### config.mk
export PLATFORM = ihp-sg13g2
export DESIGN_NAME = seq_det_param_flat
export DESIGN_NICKNAME = d
export VERILOG_FILES = /design/src/rtl/seq_det_pkg.sv /design/src/rtl/seq_det_param_if.sv /design/src/rtl/seq_det_param_sat_counter.sv /design/src/rtl/seq_det_param.sv /design/src/flat_wrapper.sv
export SDC_FILE = /design/constraint.sdc
export NUM_CORES = 1
export LEC_CHECK = 0
export ABC_CLOCK_PERIOD_IN_PS = 1500
export BUFFER_PORTS_ARGS = -buffer_cell sg13g2_buf_2
export CORE_MARGIN = 20
export CORE_UTILIZATION = 30
export DETAILED_ROUTE_END_ITERATION = 8
export SLEW_MARGIN = 20
export SYNTH_ARGS = -nofsm -noshare
export SYNTH_HDL_FRONTEND = slang
export SYNTH_SLANG_ARGS = --single-unit
### constraint.sdc
create_clock -name clk -period 1.5 [get_ports clk]
set_input_delay 0 -clock clk [delete_from_list [all_inputs] [get_ports clk]]
set_output_delay 0 -clock clk [all_outputs]
set_load 0.02 [all_outputs]
### src/rtl/seq_det_pkg.sv
// seq_det_pkg: shared defaults, fill-state encoding and its decode helper for seq_det_param
package seq_det_pkg;
    typedef enum logic [1:0] {EMPTY, FILLING, ARMED} fill_state_e;
    localparam int DEF_LEN = 4;
    localparam logic [3:0] DEF_PAT = 4'b1011;
    localparam int DEF_CNT_W = 8;
    function automatic fill_state_e fill_state(input int fill, input int len);
        return fill == 0 ? EMPTY : fill < len ? FILLING : ARMED;
    endfunction
endpackage

### src/rtl/seq_det_param_if.sv
// seq_det_param_if: serial stream, pattern programming and match outputs (pat_mask only with SEQ_DET_MASK_EN)
interface seq_det_param_if #(
    parameter int LEN = seq_det_pkg::DEF_LEN,
    parameter int CNT_W = seq_det_pkg::DEF_CNT_W
);
    logic in_valid;
    logic in_bit;
    logic overlap_en;
    logic pat_load;
    logic [LEN-1:0] pat_in;
`ifdef SEQ_DET_MASK_EN
    logic [LEN-1:0] pat_mask;
`endif
    logic out;
    logic [CNT_W-1:0] match_cnt;
`ifdef SEQ_DET_MASK_EN
    modport master (output in_valid, in_bit, overlap_en, pat_load, pat_in, pat_mask, input out, match_cnt);
    modport slave (input in_valid, in_bit, overlap_en, pat_load, pat_in, pat_mask, output out, match_cnt);
`else
    modport master (output in_valid, in_bit, overlap_en, pat_load, pat_in, input out, match_cnt);
    modport slave (input in_valid, in_bit, overlap_en, pat_load, pat_in, output out, match_cnt);
`endif
endinterface

### src/rtl/seq_det_param_sat_counter.sv
// sat_counter: W-bit up counter that sticks at all-ones instead of wrapping
module sat_counter #(
    parameter int W = 8
) (
    input  logic         clk,
    input  logic         rst,
    input  logic         inc,
    output logic [W-1:0] cnt
);
    logic [W-1:0] cnt_q, cnt_d;
    always_comb cnt_d = (inc && !(&cnt_q)) ? cnt_q + 1'b1 : cnt_q;
    always_ff @(posedge clk or posedge rst) begin
        if (rst) cnt_q <= '0;
        else cnt_q <= cnt_d;
    end
    assign cnt = cnt_q;
endmodule

### src/rtl/seq_det_param.sv
// seq_det_param: programmable LEN-bit serial pattern detector with overlap mode and saturating hit count
// Optional SEQ_DET_MASK_EN adds a per-bit don't-care mask loaded with the pattern.
module seq_det_param
    import seq_det_pkg::*;
#(
    parameter int LEN = DEF_LEN,
    parameter logic [LEN-1:0] DEFAULT_PAT = LEN'(DEF_PAT),
    parameter int CNT_W = DEF_CNT_W
) (
    input logic clk,
    input logic rst,
    seq_det_param_if.slave bus
);
    localparam int FW = $clog2(LEN + 1);
    logic [LEN-1:0] hist_q, hist_d, pat_q, pat_d, care;
    logic [FW-1:0] fill_q, fill_d, fill_inc;
    logic out_q, out_d, accept, match;
`ifdef SEQ_DET_MASK_EN
    logic [LEN-1:0] mask_q, mask_d;
    always_comb begin
        mask_d = bus.pat_load ? bus.pat_mask : mask_q;
        care = ~mask_q;
    end
    always_ff @(posedge clk or posedge rst) begin
        if (rst) mask_q <= '0;
        else mask_q <= mask_d;
    end
`else
    assign care = '1;
`endif
    always_comb begin
        accept = bus.in_valid && !bus.pat_load;
        fill_inc = (fill_q == FW'(LEN)) ? fill_q : fill_q + 1'b1;
        hist_d = accept ? {hist_q[LEN-2:0], bus.in_bit} : hist_q;
        match = accept && fill_inc == FW'(LEN) && ((hist_d ^ pat_q) & care) == '0;
        // Non-overlap restarts the fill count but keeps shifting history
        fill_d = bus.pat_load ? '0 : !accept ? fill_q : (match && !bus.overlap_en) ? '0 : fill_inc;
        pat_d = bus.pat_load ? bus.pat_in : pat_q;
        out_d = match;
    end
    always_ff @(posedge clk or posedge rst) begin
        if (rst) begin
            hist_q <= '0;
            fill_q <= '0;
            pat_q <= DEFAULT_PAT;
            out_q <= 1'b0;
        end else begin
            hist_q <= hist_d;
            fill_q <= fill_d;
            pat_q <= pat_d;
            out_q <= out_d;
        end
    end
    sat_counter #(.W(CNT_W)) u_cnt (.clk(clk), .rst(rst), .inc(match), .cnt(bus.match_cnt));
    assign bus.out = out_q;
    assert property (@(posedge clk) disable iff (rst)
        (match && !bus.overlap_en) |=> fill_state(int'(fill_q), LEN) == EMPTY);
endmodule

### src/flat_wrapper.sv
// flat-port wrapper written by rule: the top's interface ports become plain ports
module seq_det_param_flat import seq_det_pkg::*;
#(
    parameter int LEN = DEF_LEN,
    parameter logic [LEN-1:0] DEFAULT_PAT = LEN'(DEF_PAT),
    parameter int CNT_W = DEF_CNT_W
)
  (clk, rst, bus_in_valid, bus_in_bit, bus_overlap_en, bus_pat_load, bus_pat_in, bus_out, bus_match_cnt);
  seq_det_param_if #(.LEN(LEN), .CNT_W(CNT_W)) bus_i ();
  input logic clk;
  input logic rst;
  input wire logic [$bits(bus_i.in_valid)-1:0] bus_in_valid;
  input wire logic [$bits(bus_i.in_bit)-1:0] bus_in_bit;
  input wire logic [$bits(bus_i.overlap_en)-1:0] bus_overlap_en;
  input wire logic [$bits(bus_i.pat_load)-1:0] bus_pat_load;
  input wire logic [$bits(bus_i.pat_in)-1:0] bus_pat_in;
  output wire logic [$bits(bus_i.out)-1:0] bus_out;
  output wire logic [$bits(bus_i.match_cnt)-1:0] bus_match_cnt;
  assign bus_i.in_valid = bus_in_valid;
  assign bus_i.in_bit = bus_in_bit;
  assign bus_i.overlap_en = bus_overlap_en;
  assign bus_i.pat_load = bus_pat_load;
  assign bus_i.pat_in = bus_pat_in;
  assign bus_out = bus_i.out;
  assign bus_match_cnt = bus_i.match_cnt;
  seq_det_param #(.LEN(LEN), .DEFAULT_PAT(DEFAULT_PAT), .CNT_W(CNT_W)) u_core (.clk(clk), .rst(rst), .bus(bus_i));
endmodule
### ihp-sg13g2_excerpts/config.mk
# Some lines of ihp-sg13g2/config.mk
# A value set with ?= is a default, which the design's own settings replace.
export DONT_USE_CELLS += \
sg13g2_lgcp_1 \
sg13g2_sighold \
sg13g2_slgcp_1 \
sg13g2_dfrbp_2
export IO_PLACER_V ?= Metal2
export IO_PLACER_H ?= Metal3
export CORE_MARGIN ?= 17.5
export PLACE_DENSITY ?= 0.65
export MIN_ROUTING_LAYER    ?= Metal2
export MAX_ROUTING_LAYER    ?= Metal5
### ihp-sg13g2_excerpts/tech.lef
# Some lines of ihp-sg13g2/lef/sg13g2_tech.lef
LAYER Metal2
  TYPE ROUTING ;
  DIRECTION VERTICAL ;
  PITCH 0.48 ;
  WIDTH 0.20 ;
END Metal2
LAYER Metal3
  TYPE ROUTING ;
  DIRECTION HORIZONTAL ;
  PITCH 0.42 ;
  WIDTH 0.20 ;
END Metal3
LAYER Metal4
  TYPE ROUTING ;
  DIRECTION VERTICAL ;
  PITCH 0.48 ;
  WIDTH 0.20 ;
END Metal4
LAYER Metal5
  TYPE ROUTING ;
  DIRECTION HORIZONTAL ;
  PITCH 0.42 ;
  WIDTH 0.20 ;
END Metal5
# Some lines of ihp-sg13g2/lef/sg13g2_stdcell.lef
SITE CoreSite
  CLASS CORE ;
  SIZE 0.48 BY 3.78 ;
END CoreSite
### ihp-sg13g2_excerpts/setRC.tcl
# Some lines of ihp-sg13g2/setRC.tcl
# kohm/um and pF/um, for estimates until the routed wires are extracted.
set_layer_rc -layer Metal2 -resistance 2.53519E-03 -capacitance 1.69121E-04
set_layer_rc -layer Metal3 -resistance 1.54329E-03 -capacitance 1.82832E-04
set_layer_rc -layer Metal4 -resistance 6.31424E-04 -capacitance 1.66454E-04
set_layer_rc -layer Metal5 -resistance 6.84051E-04 -capacitance 8.57431E-05
set_wire_rc -signal -resistance 2.07259E-03 -capacitance 1.73072E-04
set_wire_rc -clock -resistance 2.48603E-03 -capacitance 1.44812E-04
### ihp-sg13g2_excerpts/cells.lib
/* Parts of the Liberty data used for synthesis and timing (excerpt, values as in the source). It
   holds, for a selection of cell families, the type with the most instances after synthesis of the
   first run. Some cells of the worst setup path after layout of the first run are included. Some of
   that path's arcs have their delay table, with only the index points near the path's slews and
   loads. Where several tables fit an arc's edges, the slowest sets its delay; tables that set no
   delay on this path are left out. Further tables are examples, with their first few index points
   only. Everything else is left out. */
/* ihp-sg13g2/lib/sg13g2_stdcell_typ_1p20V_25C.lib */
library (sg13g2_stdcell_typ_1p20V_25C) {
  delay_model : table_lookup;
  capacitive_load_unit (1,pf);
  leakage_power_unit : "1pW";
  time_unit : "1ns";
  voltage_unit : "1V";
  input_threshold_pct_fall : 50;
  input_threshold_pct_rise : 50;
  nom_temperature : 25;
  nom_voltage : 1.2;
  output_threshold_pct_fall : 50;
  output_threshold_pct_rise : 50;
  slew_lower_threshold_pct_fall : 20;
  slew_lower_threshold_pct_rise : 20;
  slew_upper_threshold_pct_fall : 80;
  slew_upper_threshold_pct_rise : 80;
  operating_conditions (sg13g2_stdcell_typ_1p20V_25C) {
    process : 1;
    temperature : 25;
    voltage : 1.2;
  }
  power_lut_template (POWER_7x7ds1) {
    variable_1 : input_transition_time;
    variable_2 : total_output_net_capacitance;
  }
  lu_table_template (TIMING_DELAY_7x7ds1) {
    variable_1 : input_net_transition;
    variable_2 : total_output_net_capacitance;
  }
  power_lut_template (passive_POWER_7x1ds1) {
    variable_1 : input_transition_time;
  }
  cell (sg13g2_a21o_1) {
    area : 12.7008;
    pin (X) {
      direction : "output";
      function : "((A1*A2)+B1)";
      max_capacitance : 0.3;
      timing () {
        related_pin : "A2";
        timing_sense : positive_unate;
        timing_type : combinational;
        when : "!B1";
        cell_fall (TIMING_DELAY_7x7ds1) {
          index_1 ("0.0186, 0.0966");
          index_2 ("0.001, 0.0234");
          values ( \
            "0.100553, 0.165033", \
            "0.131804, 0.196942" \
          );
        }
      }
    }
    pin (A1) {
      direction : "input";
      capacitance : 0.00271758;
    }
    pin (A2) {
      direction : "input";
      capacitance : 0.00280734;
    }
    pin (B1) {
      direction : "input";
      capacitance : 0.00263163;
    }
  }
  cell (sg13g2_a221oi_1) {
    area : 14.5152;
    pin (Y) {
      direction : "output";
      function : "!((A1*A2)+(B1*B2)+C1)";
      max_capacitance : 0.3;
      timing () {
        related_pin : "B2";
        timing_sense : negative_unate;
        timing_type : combinational;
        when : "(A1 * !A2 * B1 * !C1)";
        cell_rise (TIMING_DELAY_7x7ds1) {
          index_1 ("0.0186, 0.0966");
          index_2 ("0.001, 0.0234");
          values ( \
            "0.107336, 0.3069", \
            "0.136267, 0.33759" \
          );
        }
      }
    }
    pin (A1) {
      direction : "input";
      capacitance : 0.00296655;
    }
    pin (A2) {
      direction : "input";
      capacitance : 0.00300247;
    }
    pin (B1) {
      direction : "input";
      capacitance : 0.00292453;
    }
    pin (B2) {
      direction : "input";
      capacitance : 0.00302059;
    }
    pin (C1) {
      direction : "input";
      capacitance : 0.0028559;
    }
  }
  cell (sg13g2_buf_1) {
    area : 7.2576;
    pin (X) {
      direction : "output";
      function : "A";
      max_capacitance : 0.3;
      timing () {
        related_pin : "A";
        timing_sense : positive_unate;
        timing_type : combinational;
        cell_rise (TIMING_DELAY_7x7ds1) {
          index_1 ("0.0966, 0.174");
          index_2 ("0.001, 0.0234, 0.039");
          values ( \
            "0.0829743, 0.149228, 0.192875", \
            "0.103788, 0.170779, 0.214343" \
          );
        }
      }
    }
    pin (A) {
      direction : "input";
      capacitance : 0.00226339;
    }
  }
  cell (sg13g2_dfrbpq_1) {
    area : 48.9888;
    cell_leakage_power : 510.516;
    pin (Q) {
      direction : "output";
      function : "IQ";
      max_capacitance : 0.3;
      timing () {
        related_pin : "CLK";
        timing_sense : non_unate;
        timing_type : rising_edge;
        cell_fall (TIMING_DELAY_7x7ds1) {
          index_1 ("0.0186, 0.0966, 0.174");
          index_2 ("0.001, 0.0234");
          values ( \
            "0.154285, 0.209118", \
            "0.191894, 0.246853", \
            "0.217177, 0.272107" \
          );
        }
      }
    }
    pin (CLK) {
      direction : "input";
      capacitance : 0.00276968;
      internal_power () {
        rise_power (passive_POWER_7x1ds1) {
          index_1 ("0.0186, 0.0966");
          values ( \
            "0.0110468, 0.0106605" \
          );
        }
      }
    }
    pin (D) {
      direction : "input";
      capacitance : 0.00141962;
    }
    pin (RESET_B) {
      direction : "input";
      capacitance : 0.00508666;
    }
    ff (IQ,IQN) {
      clear : "RESET_B'";
      clocked_on : "CLK";
      next_state : "D";
    }
  }
  cell (sg13g2_mux2_1) {
    area : 18.144;
    pin (X) {
      direction : "output";
      function : "(!S*A0)+(S*A1)";
      max_capacitance : 0.3;
      timing () {
        related_pin : "S";
        timing_sense : negative_unate;
        timing_type : combinational;
        when : "(A0 * !A1)";
        cell_rise (TIMING_DELAY_7x7ds1) {
          index_1 ("0.0966, 0.174, 0.3294");
          index_2 ("0.001, 0.0234");
          values ( \
            "0.148863, 0.218209", \
            "0.169573, 0.238893", \
            "0.198968, 0.268352" \
          );
        }
      }
    }
    pin (A0) {
      direction : "input";
      capacitance : 0.00278055;
    }
    pin (A1) {
      direction : "input";
      capacitance : 0.00288461;
    }
    pin (S) {
      direction : "input";
      capacitance : 0.00505031;
    }
  }
  cell (sg13g2_mux2_2) {
    area : 19.9584;
    cell_leakage_power : 309.292;
    pin (X) {
      direction : "output";
      function : "(!S*A0)+(S*A1)";
      max_capacitance : 0.6;
      internal_power () {
        related_pin : "S";
        rise_power (POWER_7x7ds1) {
          index_1 ("0.0186, 0.0966");
          index_2 ("0.001, 0.0468, 0.078");
          values ( \
            "0.0128324, 0.0136033, 0.013689", \
            "0.0127998, 0.0135162, 0.0135831" \
          );
        }
      }
    }
    pin (A0) {
      direction : "input";
      capacitance : 0.00277208;
    }
    pin (A1) {
      direction : "input";
      capacitance : 0.00287527;
    }
    pin (S) {
      direction : "input";
      capacitance : 0.00504218;
    }
  }
  cell (sg13g2_nand2b_1) {
    area : 9.072;
    cell_leakage_power : 128.618;
    pin (Y) {
      direction : "output";
      function : "!(!A_N*B)";
      max_capacitance : 0.3;
      timing () {
        related_pin : "A_N";
        timing_sense : positive_unate;
        timing_type : combinational;
        cell_fall (TIMING_DELAY_7x7ds1) {
          index_1 ("0.0186, 0.0966");
          index_2 ("0.001, 0.0234");
          values ( \
            "0.0626503, 0.158686", \
            "0.0948581, 0.191487" \
          );
        }
      }
    }
    pin (A_N) {
      direction : "input";
      capacitance : 0.00224218;
    }
    pin (B) {
      direction : "input";
      capacitance : 0.00302537;
    }
  }
  cell (sg13g2_nor2b_1) {
    area : 9.072;
    cell_leakage_power : 130.258;
    pin (Y) {
      direction : "output";
      function : "!(A+!B_N)";
      max_capacitance : 0.3;
    }
    pin (A) {
      direction : "input";
      capacitance : 0.00292348;
    }
    pin (B_N) {
      direction : "input";
      capacitance : 0.00226593;
    }
  }
  cell (sg13g2_xnor2_1) {
    area : 14.5152;
    cell_leakage_power : 194.767;
    pin (Y) {
      direction : "output";
      function : "!(A^B)";
      max_capacitance : 0.3;
    }
    pin (A) {
      direction : "input";
      capacitance : 0.00562179;
    }
    pin (B) {
      direction : "input";
      capacitance : 0.00508831;
    }
  }
}
* Use of the excerpt's cells after synthesis of the first run
** Cells by type
- dfrbpq_1 :: number 20, area 979.8 um2
- nand2b_1 :: number 7, area 63.5 um2
- mux2_2 :: number 6, area 119.8 um2
- xnor2_1 :: number 5, area 72.6 um2
- nor2b_1 :: number 5, area 45.4 um2
- mux2_1 :: number 4, area 72.6 um2
- a21o_1 :: number 2, area 25.4 um2
- a221oi_1 :: number 1, area 14.5 um2
- buf_1 :: number 1, area 7.3 um2
- other types (14) :: number 35, area 373.8 um2
- total :: number 86, area 1774.5 um2

* Cell delays on the worst setup path of the routed design of the first run
With extracted wires. A load is pins plus wire; the timer also models wire resistance, so a delay can differ from the table's value at that load.
** Start of the path
- Path type :: reg-to-reg
- Launch clock arrival :: 0.1849 ns
** Arc by arc
- dfrbpq_1 :: pins CLK to Q, edge in and out rise to fall, wire delay to the input 0.0000 ns, input slew 0.0383 ns, fanout 5, output load 0.0214 pF, arc delay 0.2135 ns
- nand2b_1 :: pins A_N to Y, edge in and out fall to fall, wire delay to the input 0.0002 ns, input slew 0.0732 ns, fanout 1, output load 0.0056 pF, arc delay 0.1050 ns
- a21o_1 :: pins A2 to X, edge in and out fall to fall, wire delay to the input 0.0000 ns, input slew 0.0515 ns, fanout 1, output load 0.0070 pF, arc delay 0.1310 ns
- a221oi_1 :: pins B2 to Y, edge in and out fall to rise, wire delay to the input 0.0001 ns, input slew 0.0382 ns, fanout 1, output load 0.0052 pF, arc delay 0.1521 ns
- buf_1 :: pins A to X, edge in and out rise to rise, wire delay to the input 0.0000 ns, input slew 0.1321 ns, fanout 8, output load 0.0336 pF, arc delay 0.1872 ns
- nand4_1 :: pins D to Y, edge in and out rise to fall, wire delay to the input 0.0005 ns, input slew 0.1428 ns, fanout 1, output load 0.0072 pF, arc delay 0.1700 ns
- mux2_1 :: pins S to X, edge in and out fall to rise, wire delay to the input 0.0001 ns, input slew 0.1327 ns, fanout 1, output load 0.0051 pF, arc delay 0.1712 ns
** At the end point
- Data arrival time :: 1.3161 ns
- Required time :: 1.5690 ns
- Setup slack :: 0.2529 ns

==> results of run 1 <==
[power breakdown]
part	internal (mW)	switching, mW	total [mW]
clock	0.122	0.114	0.236
sequential	0.773	0.0215	0.794
combinational	0.0653	0.0494	0.115
[per-layer routing]
metal   vias to the layer above  share of wire  global-route usage
Metal5                        -              0                   0
Metal2                      285           0.61              0.0909
Metal4                        0          0.012                   0
Metal3                        4           0.38              0.0458
Metal1                      373              -                   -
[state kept, by name, indices dropped and copies added, names as in the netlist]
signal and flops:
u_core.pat_q 4, u_core.u_cnt.cnt 8, u_core.fill_q 3, u_core.bus.out 1, u_core.hist_q 4
[through the flow]
stage                     utilization  cells
final                           0.374    115
after global routing            0.374    115
after CTS                       0.371    114
after detailed placement        0.349    106
after global placement          0.349    106
after floorplan                     -     86
[kinds of logic after synthesis]
group,Yosys count,share of synthesized area
compound gates,8,0.0481
xor+xnor,8,0.0654
buf+inv,4,0.0358
simple gates,36,0.190
flops,20,0.552
mux,10,0.108
[cell type report]
class | count | area, um^2 | share of cell area
multi-input cells | 62 | 731 | 0.356
flip-flops and latches | 20 | 980 | 0.477
clock buffers | 5 | 72.6 | 0.0354
inverters | 2 | 10.9 | 0.00531
repair buffers | 26 | 258 | 0.126
[worst paths after layout]
| kind | to | from | slack (ns) | depth (start not counted) |
|---|---|---|---|---|
| setup / recovery | u_core.u_cnt.cnt[3]$_DFFE_PP0P_ | u_core.hist_q[1]$_DFF_PP0_ | 0.25 | 6 |
| hold / removal | u_core.fill_q[2]$_DFFE_PP0P_ | bus_overlap_en | 0.03 | 3 |
| setup reg to reg | u_core.u_cnt.cnt[3]$_DFFE_PP0P_ | u_core.hist_q[1]$_DFF_PP0_ | 0.25 | 6 |
| hold reg to reg | u_core.u_cnt.cnt[1]$_DFFE_PP0P_ | u_core.u_cnt.cnt[1]$_DFFE_PP0P_ | 0.31 | 1 |
| max in group asynchronous | u_core.u_cnt.cnt[6]$_DFFE_PP0P_ | rst | 1.08 | 3 |
| min in group asynchronous | u_core.fill_q[1]$_DFFE_PP0P_ | rst | 0.11 | 2 |
[cell usage in the layout (no fill, tap or decap)]
| cell type | netlist | layout |
|---|---|---|
| and4_1 | 1 | 1 |
| nand2_1 | 4 | 4 |
| nor2b_2 | 1 | 1 |
| a21oi_1 | 3 | 3 |
| mux2_2 | 6 | 6 |
| o21ai_1 | 2 | 2 |
| xor2_1 | 3 | 3 |
| a21o_1 | 2 | 2 |
| nand2b_1 | 7 | 7 |
| and3_1 | 1 | 1 |
| nor2_1 | 3 | 3 |
| nand3_1 | 6 | 6 |
| buf_1 | 1 | 4 |
| dlygate4sd3_1 | 0 | 4 |
| a221oi_1 | 1 | 1 |
| buf_4 | 0 | 5 |
| nand3b_1 | 1 | 1 |
| dfrbpq_1 | 20 | 20 |
| buf_2 | 0 | 18 |
| and2_1 | 3 | 3 |
| mux2_1 | 4 | 4 |
| xnor2_1 | 5 | 5 |
| inv_1 | 2 | 2 |
| nand4_1 | 4 | 4 |
| nor2b_1 | 5 | 5 |
[critical path: cells and delay by family (launching register included)]
| family | cells | cell delay, ns |
|---|---|---|
| compound gates | 2 | 0.28 |
| buf+inv | 1 | 0.19 |
| flops | 1 | 0.21 |
| mux | 1 | 0.17 |
| simple gates | 2 | 0.28 |
[repair_timing]
action                    CTS  global route
resized for setup           0             0
setup buffers               0             0
hold buffers                3             1
hold endpoints to repair    2             1
==> key figures, run 1 <==
Route
  – Drt total wl: 2950 um
  – Routed Metal2 length: 1780 um
  – Vias: 662
  – Metal3 wire len: 1130 um
  – Drt first pass iters: 4
  – DR vias/cell: 5.76
  – DR iter-0 viols: 18
  – Routed wl Metal4: 35 um
  – Post-route DRC: 0
  – Routed Antenna Nets: 0
  – Drt wl/cell: 25.6 um

STA
  – F_max: 802 MHz
  – Setup violators final: 0
  – Final worst-path cycle share: 0.831
  – Fin. max-slew vios: 0
  – RSZ-0062 raised after global routing: no
  – Tmin final: 1.25 ns
  – Setup TNS: 0 ns
  – WHS: 0.0252 ns
  – Clock skew: 0.00109 ns
  – Slew margin rel.: 0.887
  – Final Hold Vio Count: 0
  – Worst Tran Pin Value: 0.285 ns
  – Worst setup margin: 0.253 ns
  – Max-fanout violation count: 0

Setup path
  – CP arrival: 1.32 ns
  – CP Data Required Time: 1.57 ns
  – Setup crit start kind: flip-flop
  – Crit. End Element: flip-flop
  – Worst-path fanout max: 8
  – Crit-path cells: nand2b_1, a21o_1, a221oi_1, buf_1, nand4_1, mux2_1
  – Crit-path slowest cell: dfrbpq_1
  – Crit Path Class: flip-flop to flip-flop
  – Highest cell delay on the worst timing path: 0.21 ns

Synth
  – Synth top area cells: dfrbpq_1, mux2_2, mux2_1
  – Top-count cell post-synth: dfrbpq_1
  – YS warnings: 1
  – Ys flop type: dfrbpq_1
  – Post-synth top cells: dfrbpq_1, nand2b_1, mux2_2, nand3_1
  – Synthesized net count: 96
  – Mapped Avg Cell Area: 20.6 um^2
  – Synth unique cells: 23
  – Synth top area share: 0.552
  – Synth area leader: dfrbpq_1
  – Post-Synthesis Cells: 86
  – Synth Register Bits: 20
  – Cell Area, Synth: 0.00177 mm^2
  – Sequential share of the synthesized area: 0.552

Global routing
  – Largest net degree at the start of global routing: 9
  – GRT overflow: 0
  – Antenna violations before repair: 0
  – GR Util All Layers: 0.0327
  – Vias in the first global route: 722
  – First-pass GRT wire length: 4760 um

Clocking
  – Clk buf depth: 2
  – CTS root buffer: buf_4
  – Worst-Skew Late Latency: 0.19 ns
  – Clk slew on worst S/H paths: 0.04 ns
  – Clk sinks: 20
  – Num CTS Buffers: 5
  – CTS H-tree depth: 2
  – CTS tree: done

Die
  – Starting Density: 0.324
  – Row count: 19
  – Die area: 0.0137 mm^2
  – Die Ht: 117 um
  – IO Pins: 19
  – Tap Cells: 0
  – Die width: 117 um
  – Core area: 0.00548 mm^2

Placement
  – Dpl hpwl: 2320 um
  – Pre-CTS setup slack: 0.236 ns
  – Port Buf Inserts: 18
  – Gpl congestion: 0.491
  – DP Area: 0.00191 mm^2

Finish
  – Ant. Diodes: 0
  – Filler cells: 347
  – Post-layout nets: 127
  – Share of cells above drive strength 1: 0.261
  – Design area: 0.00205 mm^2
  – Synthesis-to-layout area growth: 15.6%

Min path
  – HP Class: input pin to flip-flop

Power
  – Leakage: 225 nW
  – Worst vdd ir: 0.00171 V
  – Total power: 1.15 mW
  – P per Cell Area: 558 mW/mm^2

Status
  – Status: finished clean

Run
  – Number of max-cap violations: 0
No activity file was read; power rests on OpenSTA's default activity.
==> run 2: changes to the inputs <==
Settings changed: ABC_CLOCK_PERIOD_IN_PS 1500 to 1200.
Clock period 1.5 ns to 1.2 ns, I/O delays scaled along.
==> run 2 against run 1 <==
Against the previous run: global-route usage shrank 0.25 points; sequential share of layout area shrank 0.65 points; critical path depth is the same; setup slack lost 0.16 ns; power grew 26%; fmax grew 12%; sequential cell count is the same; count of clock-buffer cells in the layout is the same; first-iteration DRC count grew 83%; worst hold slack lost 0.014 ns; largest cell class unchanged.
==> key figures, run 2 (synthesis results as in run 1) <==
Global routing
  – GR Util All Layers: 0.0302 (-0.00252)
  – GRT overflow: 0 (unchanged)
  – First-pass GRT wire length: 4460 um (-6.4%)
  – Antenna violations before repair: 0 (unchanged)
  – Largest net degree at the start of global routing: 9 (unchanged)
  – Vias in the first global route: 694 (-3.9%)

Die
  – IO Pins: 19 (unchanged)
  – Die Ht: 117 um (unchanged)
  – Die width: 117 um (unchanged)
  – Die area: 0.0137 mm^2 (unchanged)
  – Starting Density: 0.324 (unchanged)
  – Row count: 19 (unchanged)
  – Tap Cells: 0 (unchanged)
  – Core area: 0.00548 mm^2 (unchanged)

STA
  – Max-fanout violation count: 0 (unchanged)
  – Final Hold Vio Count: 0 (unchanged)
  – Worst setup margin: 0.0907 ns (-0.162 ns)
  – Tmin final: 1.11 ns (-0.138 ns)
  – RSZ-0062 raised after global routing: no
  – Setup violators final: 0 (unchanged)
  – Fin. max-slew vios: 0 (unchanged)
  – Worst Tran Pin Value: 0.218 ns (-0.0661 ns)
  – Final worst-path cycle share: 0.924 (+0.0930)
  – Clock skew: 0.00192 ns (+0.000830 ns)
  – Setup TNS: 0 ns (unchanged)
  – Slew margin rel.: 0.913 (+0.0263)
  – F_max: 901 MHz (+12%)

Setup path
  – Crit. End Element: flip-flop
  – Worst-path fanout max: 8 (unchanged)
  – R2R Setup Slk: 0.09 ns (-0.16 ns)
  – Crit Path Class: flip-flop to flip-flop
  – CP Data Required Time: 1.27 ns (-0.30 ns)
  – CP arrival: 1.18 ns (-0.14 ns)
  – Setup crit start kind: flip-flop

Finish
  – Filler cells: 344 (-0.86%)
  – Ant. Diodes: 0 (unchanged)
  – Share of cells above drive strength 1: 0.311 (+0.0501)
  – Commonest non-fill, non-tap cell in the layout: buf_2
  – Highest-count cells in the layout ignoring fill and taps: buf_2, dfrbpq_1, nand2b_1
  – Synthesis-to-layout area growth: 17.9%
  – Max reg flops: 8 (unchanged)
  – Post-layout nets: 131 (+3.1%)

Clocking
  – Clk buf depth: 2 (unchanged)
  – Num CTS Buffers: 5 (unchanged)
  – Worst-Skew Late Latency: 0.18 ns (about the same)
  – CTS root buffer: buf_4
  – CTS H-tree depth: 2 (unchanged)
  – CTS tree: done
  – Clk sinks: 20 (unchanged)
  – Clk slew on worst S/H paths: 0.04 ns (about the same)

Power
  – Leakage: 223 nW (-1.1%)
  – Worst vdd ir: 0.00429 V (+150%)
  – P per Cell Area: 689 mW/mm^2 (+23%)

Route
  – Post-route DRC: 0 (unchanged)
  – DR iter-0 viols: 33 (+15)
  – DR vias/cell: 5.64 (-2.0%)
  – Drt wl/cell: 24.3 um (-5.3%)
  – Vias: 671 (+1.4%)
  – Routed Antenna Nets: 0 (unchanged)
  – Drt total wl: 2890 um (-2.0%)
  – Drt first pass iters: 4 (unchanged)

Placement
  – Dpl hpwl: 2260 um (-2.5%)
  – Gpl congestion: 0.490 (about the same)
  – Port Buf Inserts: 18 (unchanged)
  – Pre-CTS setup slack: 0.0596 ns (-0.176 ns)

Status
  – Status: finished clean

Run
  – Number of max-cap violations: 0 (unchanged)

Min path
  – HP Class: input pin to flip-flop
-- run 2: changes by cell type in the layout (fill, tap and decap cells not counted), sizes merged --
| cell | previous run | this run |
|---|---|---|
| buf | 27 | 32 |
| dlygate4sd3 | 4 | 3 |
-- run 2: path summary, 6_finish.rpt --
| kind | from | end | cells past startpoint |
|---|---|---|---|
| worst max register to register | u_core.hist_q[1]$_DFF_PP0_ | u_core.u_cnt.cnt[5]$_DFFE_PP0P_ | 6 |
| max in group asynchronous | rst | u_core.pat_q[3]$_DFFE_PP1P_ | 3 |
| min in group asynchronous | rst | u_core.fill_q[0]$_DFFE_PP0P_ | 2 |
| worst min-delay path | bus_pat_in[2] | u_core.pat_q[2]$_DFFE_PP0P_ | 2 |
| worst max-delay path | u_core.hist_q[1]$_DFF_PP0_ | u_core.u_cnt.cnt[5]$_DFFE_PP0P_ | 6 |
| worst min register to register | u_core.u_cnt.cnt[7]$_DFFE_PP0P_ | u_core.u_cnt.cnt[7]$_DFFE_PP0P_ | 1 |
-- run 2: cell type report --
type / instances / area (um^2) / area share
clock buffer: 5 / 72.6 / 0.0347
timing repair buffer: 30 / 288 / 0.138
multi-input combinational: 62 / 735 / 0.351
inverter: 2 / 10.9 / 0.00520
sequential: 20 / 985 / 0.471
-- run 2: report_power, final --
part	switching [mW]	total (mW)	internal, mW
combinational	0.0637	0.154	0.0905
sequential	0.0267	0.997	0.970
clock	0.137	0.290	0.153
total	0.227	1.44	1.21
-- run 2: layer usage --
layer / vias up / track usage / wire, um
Metal1: 380 / - / -
Metal2: 289 / 0.0781 / 1710
Metal3: 2 / 0.0466 / 1170
Metal4: 0 / 0 / 13
Metal5: - / 0 / 0
-- run 2: repair_timing --
| item | in CTS | in global routing |
|---|---|---|
| setup buffers | 0 | 1 |
| hold buffers | 3 | 0 |
| resized for setup | 0 | 4 |
| hold endpoints to repair | 2 | 0 |
| endpoints found under the setup margin | 0 | 5 |
-- run 2: critical path, stage by stage (launching register included) --
cell	delay, ns
dfrbpq_2	0.20
nand2b_1	0.09
a21o_1	0.12
a221oi_1	0.14
buf_2	0.15
nand4_1	0.14
mux2_1	0.15
-- run 2: per-stage QoR --
stage               hold WS, ns  utilization  area (um^2)  instances  total power, mW
finish                   0.0110        0.382         2090        119             1.44
global route            0.00690        0.382         2090        119             1.49
CTS                     0.00367        0.377         2070        118             1.45
detailed placement        0.143        0.355         1950        110             1.15
global placement          0.144        0.355         1950        110             1.14
floorplan                0.0764            -         1770         86             1.10
